--- src/rtl/ifq_pkg.sv ---
// Shared definitions for the instruction fetch queue: field widths, the stored
// fetch-packet entry layout and the predicted-taken mask fixup.
package ifq_pkg;

  localparam int unsigned PcW    = 64;
  localparam int unsigned WordW  = 32;
  localparam int unsigned TrackW = 2;

  typedef struct packed {
    logic [PcW-1:0]     pc;
    logic [2*WordW-1:0] instr;
    logic [1:0]         mask;
    logic               bp;
    logic               bp_slot;
    logic [TrackW-1:0]  bp_track;
    logic [PcW-1:0]     bt;
  } entry_t;

  localparam int unsigned EntryW = $bits(entry_t);

  // A taken branch in the low word makes the high word unreachable.
  function automatic logic [1:0] fix_mask(logic [1:0] mask, logic bp, logic bp_slot);
    return (bp && !bp_slot) ? {1'b0, mask[0]} : mask;
  endfunction

endpackage

--- src/rtl/ifq_if.sv ---
// Fetch-packet upstream handshake plus the two-slot decoder interface of the IFQ.
// The queue itself is the slave; the fetch unit / decoder environment is the master.
interface ifq_if;
  import ifq_pkg::*;

  logic                pipe_flush;
  logic [PcW-1:0]      im_pc;
  logic [2*WordW-1:0]  im_instr;
  logic [1:0]          im_mask;
  logic                im_bp;
  logic                im_bp_slot;
  logic [TrackW-1:0]   im_bp_track;
  logic [PcW-1:0]      im_bt;
  logic                im_valid;
  logic                im_ready;

  logic [PcW-1:0]      if_dec0_pc;
  logic [WordW-1:0]    if_dec0_instr;
  logic                if_dec0_bp;
  logic [TrackW-1:0]   if_dec0_bp_track;
  logic [PcW-1:0]      if_dec0_bt;
  logic                if_dec0_valid;

  logic [PcW-1:0]      if_dec1_pc;
  logic [WordW-1:0]    if_dec1_instr;
  logic                if_dec1_bp;
  logic [TrackW-1:0]   if_dec1_bp_track;
  logic [PcW-1:0]      if_dec1_bt;
  logic                if_dec1_valid;

  logic                if_dec_ready;

  modport slave (
    input  pipe_flush, im_pc, im_instr, im_mask, im_bp, im_bp_slot, im_bp_track, im_bt,
    input  im_valid, if_dec_ready,
    output im_ready,
    output if_dec0_pc, if_dec0_instr, if_dec0_bp, if_dec0_bp_track, if_dec0_bt, if_dec0_valid,
    output if_dec1_pc, if_dec1_instr, if_dec1_bp, if_dec1_bp_track, if_dec1_bt, if_dec1_valid
  );

  modport master (
    output pipe_flush, im_pc, im_instr, im_mask, im_bp, im_bp_slot, im_bp_track, im_bt,
    output im_valid, if_dec_ready,
    input  im_ready,
    input  if_dec0_pc, if_dec0_instr, if_dec0_bp, if_dec0_bp_track, if_dec0_bt, if_dec0_valid,
    input  if_dec1_pc, if_dec1_instr, if_dec1_bp, if_dec1_bp_track, if_dec1_bt, if_dec1_valid
  );

endinterface

--- src/rtl/fifo_1w1r.sv ---
// Single-write single-read FIFO with wrap-bit pointers, flush and async-reset storage.
// Read data is the head entry, presented combinationally.
module fifo_1w1r #(
  parameter int unsigned WIDTH = 8,
  parameter int unsigned DEPTH = 4
) (
  input  logic             clk,
  input  logic             rst,
  input  logic             flush_i,
  input  logic             wr_en_i,
  input  logic [WIDTH-1:0] wr_data_i,
  input  logic             rd_en_i,
  output logic [WIDTH-1:0] rd_data_o,
  output logic             full_o,
  output logic             empty_o
);

  localparam int unsigned AW = $clog2(DEPTH);
  localparam logic [AW:0] PtrOne = {{AW{1'b0}}, 1'b1};
  localparam logic [AW:0] WrapOnly = {1'b1, {AW{1'b0}}};

  logic [AW:0]      wptr_q, wptr_d;
  logic [AW:0]      rptr_q, rptr_d;
  logic [WIDTH-1:0] mem_q [DEPTH];
  logic             push, pop;

  assign full_o    = (wptr_q ^ rptr_q) == WrapOnly;
  assign empty_o   = wptr_q == rptr_q;
  assign push      = wr_en_i & ~full_o;
  assign pop       = rd_en_i & ~empty_o;
  assign rd_data_o = mem_q[rptr_q[AW-1:0]];

  always_comb begin
    wptr_d = wptr_q;
    rptr_d = rptr_q;
    if (flush_i) begin
      wptr_d = '0;
      rptr_d = '0;
    end else begin
      if (push) wptr_d = wptr_q + PtrOne;
      if (pop)  rptr_d = rptr_q + PtrOne;
    end
  end

  always_ff @(posedge clk or posedge rst) begin
    if (rst) begin
      wptr_q <= '0;
      rptr_q <= '0;
      for (int unsigned i = 0; i < DEPTH; i++) mem_q[i] <= '0;
    end else begin
      wptr_q <= wptr_d;
      rptr_q <= rptr_d;
      if (push && !flush_i) mem_q[wptr_q[AW-1:0]] <= wr_data_i;
    end
  end

endmodule

--- src/rtl/ifq.sv ---
// Instruction fetch queue: buffers 2-word fetch packets and steers the valid words of
// the head packet onto two decoder slots, lower address first.
module ifq
  import ifq_pkg::*;
#(
  parameter int unsigned DEPTH = 4
) (
  input logic  clk,
  input logic  rst,
  ifq_if.slave bus
);

  entry_t     wr_entry;
  logic [EntryW-1:0] head_bits;
  entry_t     head;
  logic [1:0] mask_eff;
  logic       full, empty, push, pop;

  logic       d0_valid, d0_hi, d1_valid;
  logic       d0_pred, d1_pred;

  assign mask_eff = fix_mask(bus.im_mask, bus.im_bp, bus.im_bp_slot);
  assign bus.im_ready = ~full;
  // Packets left with no valid word are accepted but never stored.
  assign push = bus.im_valid & ~full & (|mask_eff);
  assign pop  = d0_valid & bus.if_dec_ready;

  always_comb begin
    wr_entry          = '0;
    wr_entry.pc       = bus.im_pc;
    wr_entry.instr    = bus.im_instr;
    wr_entry.mask     = mask_eff;
    wr_entry.bp       = bus.im_bp;
    wr_entry.bp_slot  = bus.im_bp_slot;
    wr_entry.bp_track = bus.im_bp_track;
    wr_entry.bt       = bus.im_bt;
  end

  fifo_1w1r #(
    .WIDTH (EntryW),
    .DEPTH (DEPTH)
  ) u_fifo (
    .clk       (clk),
    .rst       (rst),
    .flush_i   (bus.pipe_flush),
    .wr_en_i   (push),
    .wr_data_i (wr_entry),
    .rd_en_i   (pop),
    .rd_data_o (head_bits),
    .full_o    (full),
    .empty_o   (empty)
  );

  assign head = entry_t'(head_bits);

  always_comb begin
    d0_valid = 1'b0;
    d0_hi    = 1'b0;
    d1_valid = 1'b0;
    if (!empty) begin
      case (head.mask)
        2'b11: begin
          d0_valid = 1'b1;
          d1_valid = 1'b1;
        end
        2'b01: d0_valid = 1'b1;
        2'b10: begin
          d0_valid = 1'b1;
          d0_hi    = 1'b1;
        end
        default: ;
      endcase
    end
  end

  // Prediction info follows the word named by bp_slot; dec1 only ever holds the high word.
  assign d0_pred = d0_valid & (head.bp_slot == d0_hi);
  assign d1_pred = d1_valid & head.bp_slot;

  always_comb begin
    bus.if_dec0_valid    = d0_valid;
    bus.if_dec0_pc       = '0;
    bus.if_dec0_instr    = '0;
    bus.if_dec0_bp       = 1'b0;
    bus.if_dec0_bp_track = '0;
    bus.if_dec0_bt       = '0;
    bus.if_dec1_valid    = d1_valid;
    bus.if_dec1_pc       = '0;
    bus.if_dec1_instr    = '0;
    bus.if_dec1_bp       = 1'b0;
    bus.if_dec1_bp_track = '0;
    bus.if_dec1_bt       = '0;
    if (d0_valid) begin
      bus.if_dec0_pc    = d0_hi ? head.pc + 64'd4 : head.pc;
      bus.if_dec0_instr = d0_hi ? head.instr[2*WordW-1:WordW] : head.instr[WordW-1:0];
    end
    if (d0_pred) begin
      bus.if_dec0_bp       = head.bp;
      bus.if_dec0_bp_track = head.bp_track;
      bus.if_dec0_bt       = head.bt;
    end
    if (d1_valid) begin
      bus.if_dec1_pc    = head.pc + 64'd4;
      bus.if_dec1_instr = head.instr[2*WordW-1:WordW];
    end
    if (d1_pred) begin
      bus.if_dec1_bp       = head.bp;
      bus.if_dec1_bp_track = head.bp_track;
      bus.if_dec1_bt       = head.bt;
    end
  end

endmodule
--- src/flat_wrapper.sv ---
// flat-port wrapper written by rule: the top's interface ports become plain ports
module ifq_flat import ifq_pkg::*;
#(
  parameter int unsigned DEPTH = 4
)
  (clk, rst, bus_pipe_flush, bus_im_pc, bus_im_instr, bus_im_mask, bus_im_bp, bus_im_bp_slot, bus_im_bp_track, bus_im_bt, bus_im_valid, bus_if_dec_ready, bus_im_ready, bus_if_dec0_pc, bus_if_dec0_instr, bus_if_dec0_bp, bus_if_dec0_bp_track, bus_if_dec0_bt, bus_if_dec0_valid, bus_if_dec1_pc, bus_if_dec1_instr, bus_if_dec1_bp, bus_if_dec1_bp_track, bus_if_dec1_bt, bus_if_dec1_valid);
  ifq_if bus_i ();
  input logic clk;
  input logic rst;
  input wire logic [$bits(bus_i.pipe_flush)-1:0] bus_pipe_flush;
  input wire logic [$bits(bus_i.im_pc)-1:0] bus_im_pc;
  input wire logic [$bits(bus_i.im_instr)-1:0] bus_im_instr;
  input wire logic [$bits(bus_i.im_mask)-1:0] bus_im_mask;
  input wire logic [$bits(bus_i.im_bp)-1:0] bus_im_bp;
  input wire logic [$bits(bus_i.im_bp_slot)-1:0] bus_im_bp_slot;
  input wire logic [$bits(bus_i.im_bp_track)-1:0] bus_im_bp_track;
  input wire logic [$bits(bus_i.im_bt)-1:0] bus_im_bt;
  input wire logic [$bits(bus_i.im_valid)-1:0] bus_im_valid;
  input wire logic [$bits(bus_i.if_dec_ready)-1:0] bus_if_dec_ready;
  output wire logic [$bits(bus_i.im_ready)-1:0] bus_im_ready;
  output wire logic [$bits(bus_i.if_dec0_pc)-1:0] bus_if_dec0_pc;
  output wire logic [$bits(bus_i.if_dec0_instr)-1:0] bus_if_dec0_instr;
  output wire logic [$bits(bus_i.if_dec0_bp)-1:0] bus_if_dec0_bp;
  output wire logic [$bits(bus_i.if_dec0_bp_track)-1:0] bus_if_dec0_bp_track;
  output wire logic [$bits(bus_i.if_dec0_bt)-1:0] bus_if_dec0_bt;
  output wire logic [$bits(bus_i.if_dec0_valid)-1:0] bus_if_dec0_valid;
  output wire logic [$bits(bus_i.if_dec1_pc)-1:0] bus_if_dec1_pc;
  output wire logic [$bits(bus_i.if_dec1_instr)-1:0] bus_if_dec1_instr;
  output wire logic [$bits(bus_i.if_dec1_bp)-1:0] bus_if_dec1_bp;
  output wire logic [$bits(bus_i.if_dec1_bp_track)-1:0] bus_if_dec1_bp_track;
  output wire logic [$bits(bus_i.if_dec1_bt)-1:0] bus_if_dec1_bt;
  output wire logic [$bits(bus_i.if_dec1_valid)-1:0] bus_if_dec1_valid;
  assign bus_i.pipe_flush = bus_pipe_flush;
  assign bus_i.im_pc = bus_im_pc;
  assign bus_i.im_instr = bus_im_instr;
  assign bus_i.im_mask = bus_im_mask;
  assign bus_i.im_bp = bus_im_bp;
  assign bus_i.im_bp_slot = bus_im_bp_slot;
  assign bus_i.im_bp_track = bus_im_bp_track;
  assign bus_i.im_bt = bus_im_bt;
  assign bus_i.im_valid = bus_im_valid;
  assign bus_i.if_dec_ready = bus_if_dec_ready;
  assign bus_im_ready = bus_i.im_ready;
  assign bus_if_dec0_pc = bus_i.if_dec0_pc;
  assign bus_if_dec0_instr = bus_i.if_dec0_instr;
  assign bus_if_dec0_bp = bus_i.if_dec0_bp;
  assign bus_if_dec0_bp_track = bus_i.if_dec0_bp_track;
  assign bus_if_dec0_bt = bus_i.if_dec0_bt;
  assign bus_if_dec0_valid = bus_i.if_dec0_valid;
  assign bus_if_dec1_pc = bus_i.if_dec1_pc;
  assign bus_if_dec1_instr = bus_i.if_dec1_instr;
  assign bus_if_dec1_bp = bus_i.if_dec1_bp;
  assign bus_if_dec1_bp_track = bus_i.if_dec1_bp_track;
  assign bus_if_dec1_bt = bus_i.if_dec1_bt;
  assign bus_if_dec1_valid = bus_i.if_dec1_valid;
  ifq #(.DEPTH(DEPTH)) u_core (.clk(clk), .rst(rst), .bus(bus_i));
endmodule
--- config.mk ---
export PLATFORM = asap7
export DESIGN_NAME = ifq_flat
export DESIGN_NICKNAME = d
export VERILOG_FILES = /design/src/rtl/ifq_pkg.sv /design/src/rtl/ifq_if.sv /design/src/rtl/fifo_1w1r.sv /design/src/rtl/ifq.sv /design/src/flat_wrapper.sv
export SDC_FILE = /design/constraint.sdc
export NUM_CORES = 2
export LEC_CHECK = 0
export BUFFER_PORTS_ARGS = -buffer_cell BUFx2_ASAP7_75t_R
export CAP_MARGIN = 0
export CORE_UTILIZATION = 45
export CORNER = TC
export CTS_CLUSTER_SIZE = 28
export DETAILED_ROUTE_END_ITERATION = 10
export HOLD_SLACK_MARGIN = 12.0
export PLACE_DENSITY = 0.66
export SYNTH_ARGS = -nofsm -noshare
export SYNTH_HDL_FRONTEND = slang
export SYNTH_SLANG_ARGS = --single-unit
--- constraint.sdc ---
# times in ps, capacitances in fF
create_clock -name clk -period 3510 [get_ports clk]
set_clock_uncertainty 20 [all_clocks]
set_input_delay 175.5 -clock clk [delete_from_list [all_inputs] [get_ports clk]]
set_output_delay 175.5 -clock clk [all_outputs]
set_load 5 [all_outputs]
* Yosys cells after proc, flatten, opt, wreduce, memory -nomap -nowiden
Index checks and enable logic that the tools add are counted.
Storage, ports and cells: word-level logic and storage cells 68, bits in registers 798
Cells by class: multiplexer cells 29, bitwise gates (word level) 12, reduce and logical (&&, ||, !) cells 9, order comparisons 3, add/subtract/negate cells 3, eq/ne operators 6
Operators by type and width (count):
- 792-bit bitwise mux | 1
- 198-bit two-way mux | 3
- 198-bit binary-select mux with 2-bit select | 1
- 198-bit demux with 2-bit select | 1
- 64-bit two-way mux | 5
- 32-bit two-way mux | 3
- 64-bit by 3-bit adder with 64-bit output, second input constant | 1
- 3-bit two-way mux | 4
- 1-bit two-way mux | 8
- 1-bit bitwise AND | 7
- 3-bit by 1-bit adder with 3-bit output, second input constant | 2
- 3-bit >= comparator, second input constant | 2
- 2-bit two-way mux | 3
- 2-bit inverter with 3-bit output | 2
- 2-bit equality test, second input constant | 2
- 2-bit nonzero test | 2
- 3-bit equality test | 1
- 3-bit equality test, second input constant | 1
- 1-bit logical AND | 3
- 3-bit by 1-bit less-than comparator with 1-bit output, second input constant | 1
- 3-bit OR reduction | 1
- 3-bit bitwise XOR | 1
- 2-bit by 1-bit equality test with 1-bit output, second input constant | 1
- 1-bit zero test | 2
- 3 further kinds | 4

* Depth between registers and ports, before layout
depth in word-level cells 12, depth in mapped cells 13, depth with buffers taken out 8

* Modules after synthesis
From an unflattened synthesis, not the netlist that was laid out.
Second synthesis, totals: cells, all modules 5536, area, all modules 705.410 um^2
Modules (own cells, without submodules):
- fifo_1w1r | instances 1, cells each 4605, seq. area each 302.506 um^2, area an instance 616.676 um^2
- ifq | instances 1, cells each 931, seq. area each 0.000 um^2, area an instance 88.734 um^2

* Worst setup path after synthesis
OpenSTA, ideal clock, no wires.
kind register to output, from register u_core.u_fifo.rptr_q[1], to output bus_if_dec1_pc[47], arrival time 404.8 ps, data required time 3314.5 ps, slack 2909.7 ps, cell stages (with the launch flop) 13, path through DFFASRHQNx1 > BUFx12f > BUFx12f > BUFx6f > NAND2x1 > OA211x2 > OA222x2 > AND4x1 > AND3x2 > BUFx3 > AND2x2 > AO21x1 > AND3x1
On the way: word-level cells in the longest chain between the ends 8, elaborated cells on any way between the ends 10
Ends and longest elaborated chain:
- start, declared | line fifo_1w1r.sv:23 | logic [AW:0] rptr_q, rptr_d;
- start signal, assigned | line fifo_1w1r.sv:52 | rptr_q <= rptr_d;
- branches (longest 7 deep; another with 64-bit by 3-bit adder with 64-bit output)
- 64-bit two-way mux (*) | line ifq.sv:102 | if (d1_valid) begin
- end, declared | line flat_wrapper.sv:27 | output wire logic [$bits(bus_i.if_dec1_pc)-1:0] bus_if_dec1_pc;
Every way passes the cells marked *. The select of a mux whose other input is x is not followed.

* Worst setup path in the final report
from register u_core.u_fifo.rptr_q[1], to output bus_if_dec0_pc[58]
On the way: word-level cells in the longest chain between the ends 9, elaborated cells on any way between the ends 16
Ends and longest elaborated chain:
- branches (longest 8 deep; another with 64-bit by 3-bit adder with 64-bit output)
- 64-bit two-way mux (*) | line ifq.sv:93 | if (d0_valid) begin
- end, declared | line flat_wrapper.sv:21 | output wire logic [$bits(bus_i.if_dec0_pc)-1:0] bus_if_dec0_pc;
Marked as above.

==> impl_metrics.toml <==
[global_routing]
grt_max_degree = 163
track_usage_pct = 12.2
grt_pass1_vias = 41400
grt_pass1_wl_um = 25200
grt-ovfl-total = 0

[place]
hpwl_um = 11100
io_buffers = 531
placed_cells_incl_taps = 6020
place_congestion = 0.587

[synth]
synth.area.top_cells = "DFFASRHQNx1 (46%), NAND2x1 (13%), OA21x2 (12%)"
synth_area_um2 = 662
synthTopCellsByCount = "NAND2x1 (1,022), OA21x2 (803), DFFASRHQNx1 (798)"
synth_most_common_cell = "NAND2x1"
synth.largest_area_cell = "DFFASRHQNx1"
avgSynthCellArea_um2 = 0.142
ys_seq_area_share_pct = 45.7
ys_types = 49
ys_warn_count = 1
synth-main-ff-cell = "DFFASRHQNx1"
syn-instance-count = 4669
yosysTopAreaCellShare_pct = 45.7
synth_seq_cells = 798
ys_async_sr_fraction_pct = 100

[clock_tree]
post_cts_resized = 0
cts_buffer_depth = 3
ctsHoldBuffers = 0
cts.sinks = 798
cts_tree = "done"
clk_latency_ps = 104
cts_setup_buffers = 0
htree_num_levels = 2
clkTransAtPathRegs_ps = 17
cts_root_buffer = "BUFx8"
cts_buffers = 47

[power_and_ir_drop]
ir_drop_v = 0.00129
finalPower_w = 0.00133
cellPowerDensity_mw_per_mm2 = 1780
power.leakage_nw = 585

[drt]
antenna_left = 0
drc = 0
drtIter0Drc = 1035
dr.pass1.iters = 4
wl_per_cell_um = 2.79
wl_um = 17100
dr_total_vias = 48000
viasPerCell = 7.84

[critical_path]
crit_path_max_fanout = 137
crit_type = "flip-flop to primary output"
critical_path.endpoint_type = "primary output"
required_ps = 3315
cpMaxStageDelayCell = "DFFASRHQNx1"
crit_path_start_kind = "flip-flop"
worstPathArrival_ps = 938
cp_cell_sequence = "BUFx6f, BUFx6f, OA211x2, OA222x2, AND4x1, AND3x2, AND2x2, AND4x2, AO221x2, BUFx2"
slowest_delay_ps = 157
crit_top_cell = "BUFx6f"

[die]
die_h_um = 40.4
ioPinCount = 532
start_util_pct = 45.4
core_area_mm2 = 0.00146
placementRows = 141
die_w_um = 40.4
dieArea_mm2 = 0.00163

[finish]
syn_to_final_growth_pct = 12.9
layoutNonFillerInstCount = 6118
drive_gt1_share_pct = 38.1
final_nets = 5931
antenna_cells = 0
fin_util_pct = 51.2

[timing]
max_freq_mhz = 882
drv_slew = 19
rsz0062_at_grt = "no"
slew_headroom_pct = -9.50
fin_crit_sh_pct = 32.3
worstMarginPinSlew_ps = 350
setup_viol = 0
final.setup.tns_ps = 0
finalHoldViolCount = 0
period_needed_ps = 1134

[run]
max_cap_violations = 0

[outcome]
violations = "max-slew violations"
status = "finished, violations left"

[min_path]
hold_path.class = "flip-flop to flip-flop"
sequential cells by signal, summed over array words and instances, names as in the netlist:
| signal | flops |
|---|---|
| u_core.u_fifo.wptr_q | 3 |
| u_core.u_fifo.mem_q | 792 |
| u_core.u_fifo.rptr_q | 3 |
cells by family after synthesis:
group,after synthesis,synth area share [%]
buf+inv,649,6.29
simple gates,1630,21.9
other cells,1,0.00660
xor+xnor,35,0.852
compound gates,1556,25.3
flops,798,45.7
per-stage QoR:
stage,cell area [µm²],hold slack (ps),setup slack [ps]
after global routing,748,43.6,2341
after detailed placement,722,41.0,2488
after floorplan,697,37.0,1076
after CTS,743,40.5,2370
final,748,40.1,2376
after global placement,722,39.4,2496
power breakdown:
part           internal [W]  switching [W]
clock network      0.000111       0.000101
logic              0.000328       0.000406
registers          0.000340      0.0000472
metal layers:
| layer | routed length (µm) | GRT usage [%] | up-vias |
|---|---|---|---|
| M1 | - | - | 17000 |
| M2 | 6380 | 30.2 | 27300 |
| M3 | 7810 | 23.2 | 3297 |
| M4 | 2090 | 3.98 | 441 |
| M5 | 757 | 3.28 | 4 |
| M6 | 15 | 0.102 | 2 |
| M7 | 0 | 0 | - |
worst paths after layout:
kind | startpoint | end | slack [ps] | cells past startpoint
max | u_core.u_fifo.rptr_q[1] | bus_if_dec0_pc[58] | 2376 | 10
min | u_core.u_fifo.mem_q[266] | u_core.u_fifo.mem_q[266] | 40 | 1
max reg2reg | u_core.u_fifo.rptr_q[1] | u_core.u_fifo.mem_q[447] | 2683 | 12
min reg2reg | u_core.u_fifo.mem_q[266] | u_core.u_fifo.mem_q[266] | 40 | 1
max in group asynchronous | rst | u_core.u_fifo.mem_q[692] | 3040 | 6
min in group asynchronous | rst | u_core.u_fifo.mem_q[262] | 76 | 2
final cells by class:
cell class	instances	area (µm²)
well taps	353	10.3
tie cells	798	34.9
fillers	7619	712
repair buffers	594	49.6
multi-input cells	3221	318
flip-flops and latches	798	303
clock inverters	17	2.27
clock buffers	69	18.2
inverters	268	11.9
worst max-delay path, delay by kind of cell (launching register included):
kind            cells  cell delay [ps]
simple gates        4              277
buf+inv             3              203
flops               1              157
compound gates      3              138
layout by cell type (no fill, tap or decap), types with 14 or more instances in the layout:
cell | netlist | final
AND2x2 | 155 | 155
AND3x1 | 168 | 168
AND4x1 | 25 | 25
AO211x2 | 28 | 28
AO21x1 | 229 | 226
AO32x1 | 14 | 14
AOI21x1 | 14 | 14
BUFx16f | 0 | 43
BUFx2 | 332 | 534
BUFx3 | 33 | 32
BUFx6f | 8 | 16
BUFx8 | 0 | 14
DFFASRHQNx1 | 798 | 798
INVx1 | 266 | 264
NAND2x1 | 1022 | 1022
NOR2x1 | 31 | 31
OA211x2 | 298 | 298
OA21x2 | 803 | 803
OAI21x1 | 131 | 131
OR2x2 | 156 | 156
OR3x1 | 38 | 38
TIEHIx1 | 1 | 798
XNOR2x2 | 21 | 21
No activity file was read; power rests on OpenSTA's default activity.
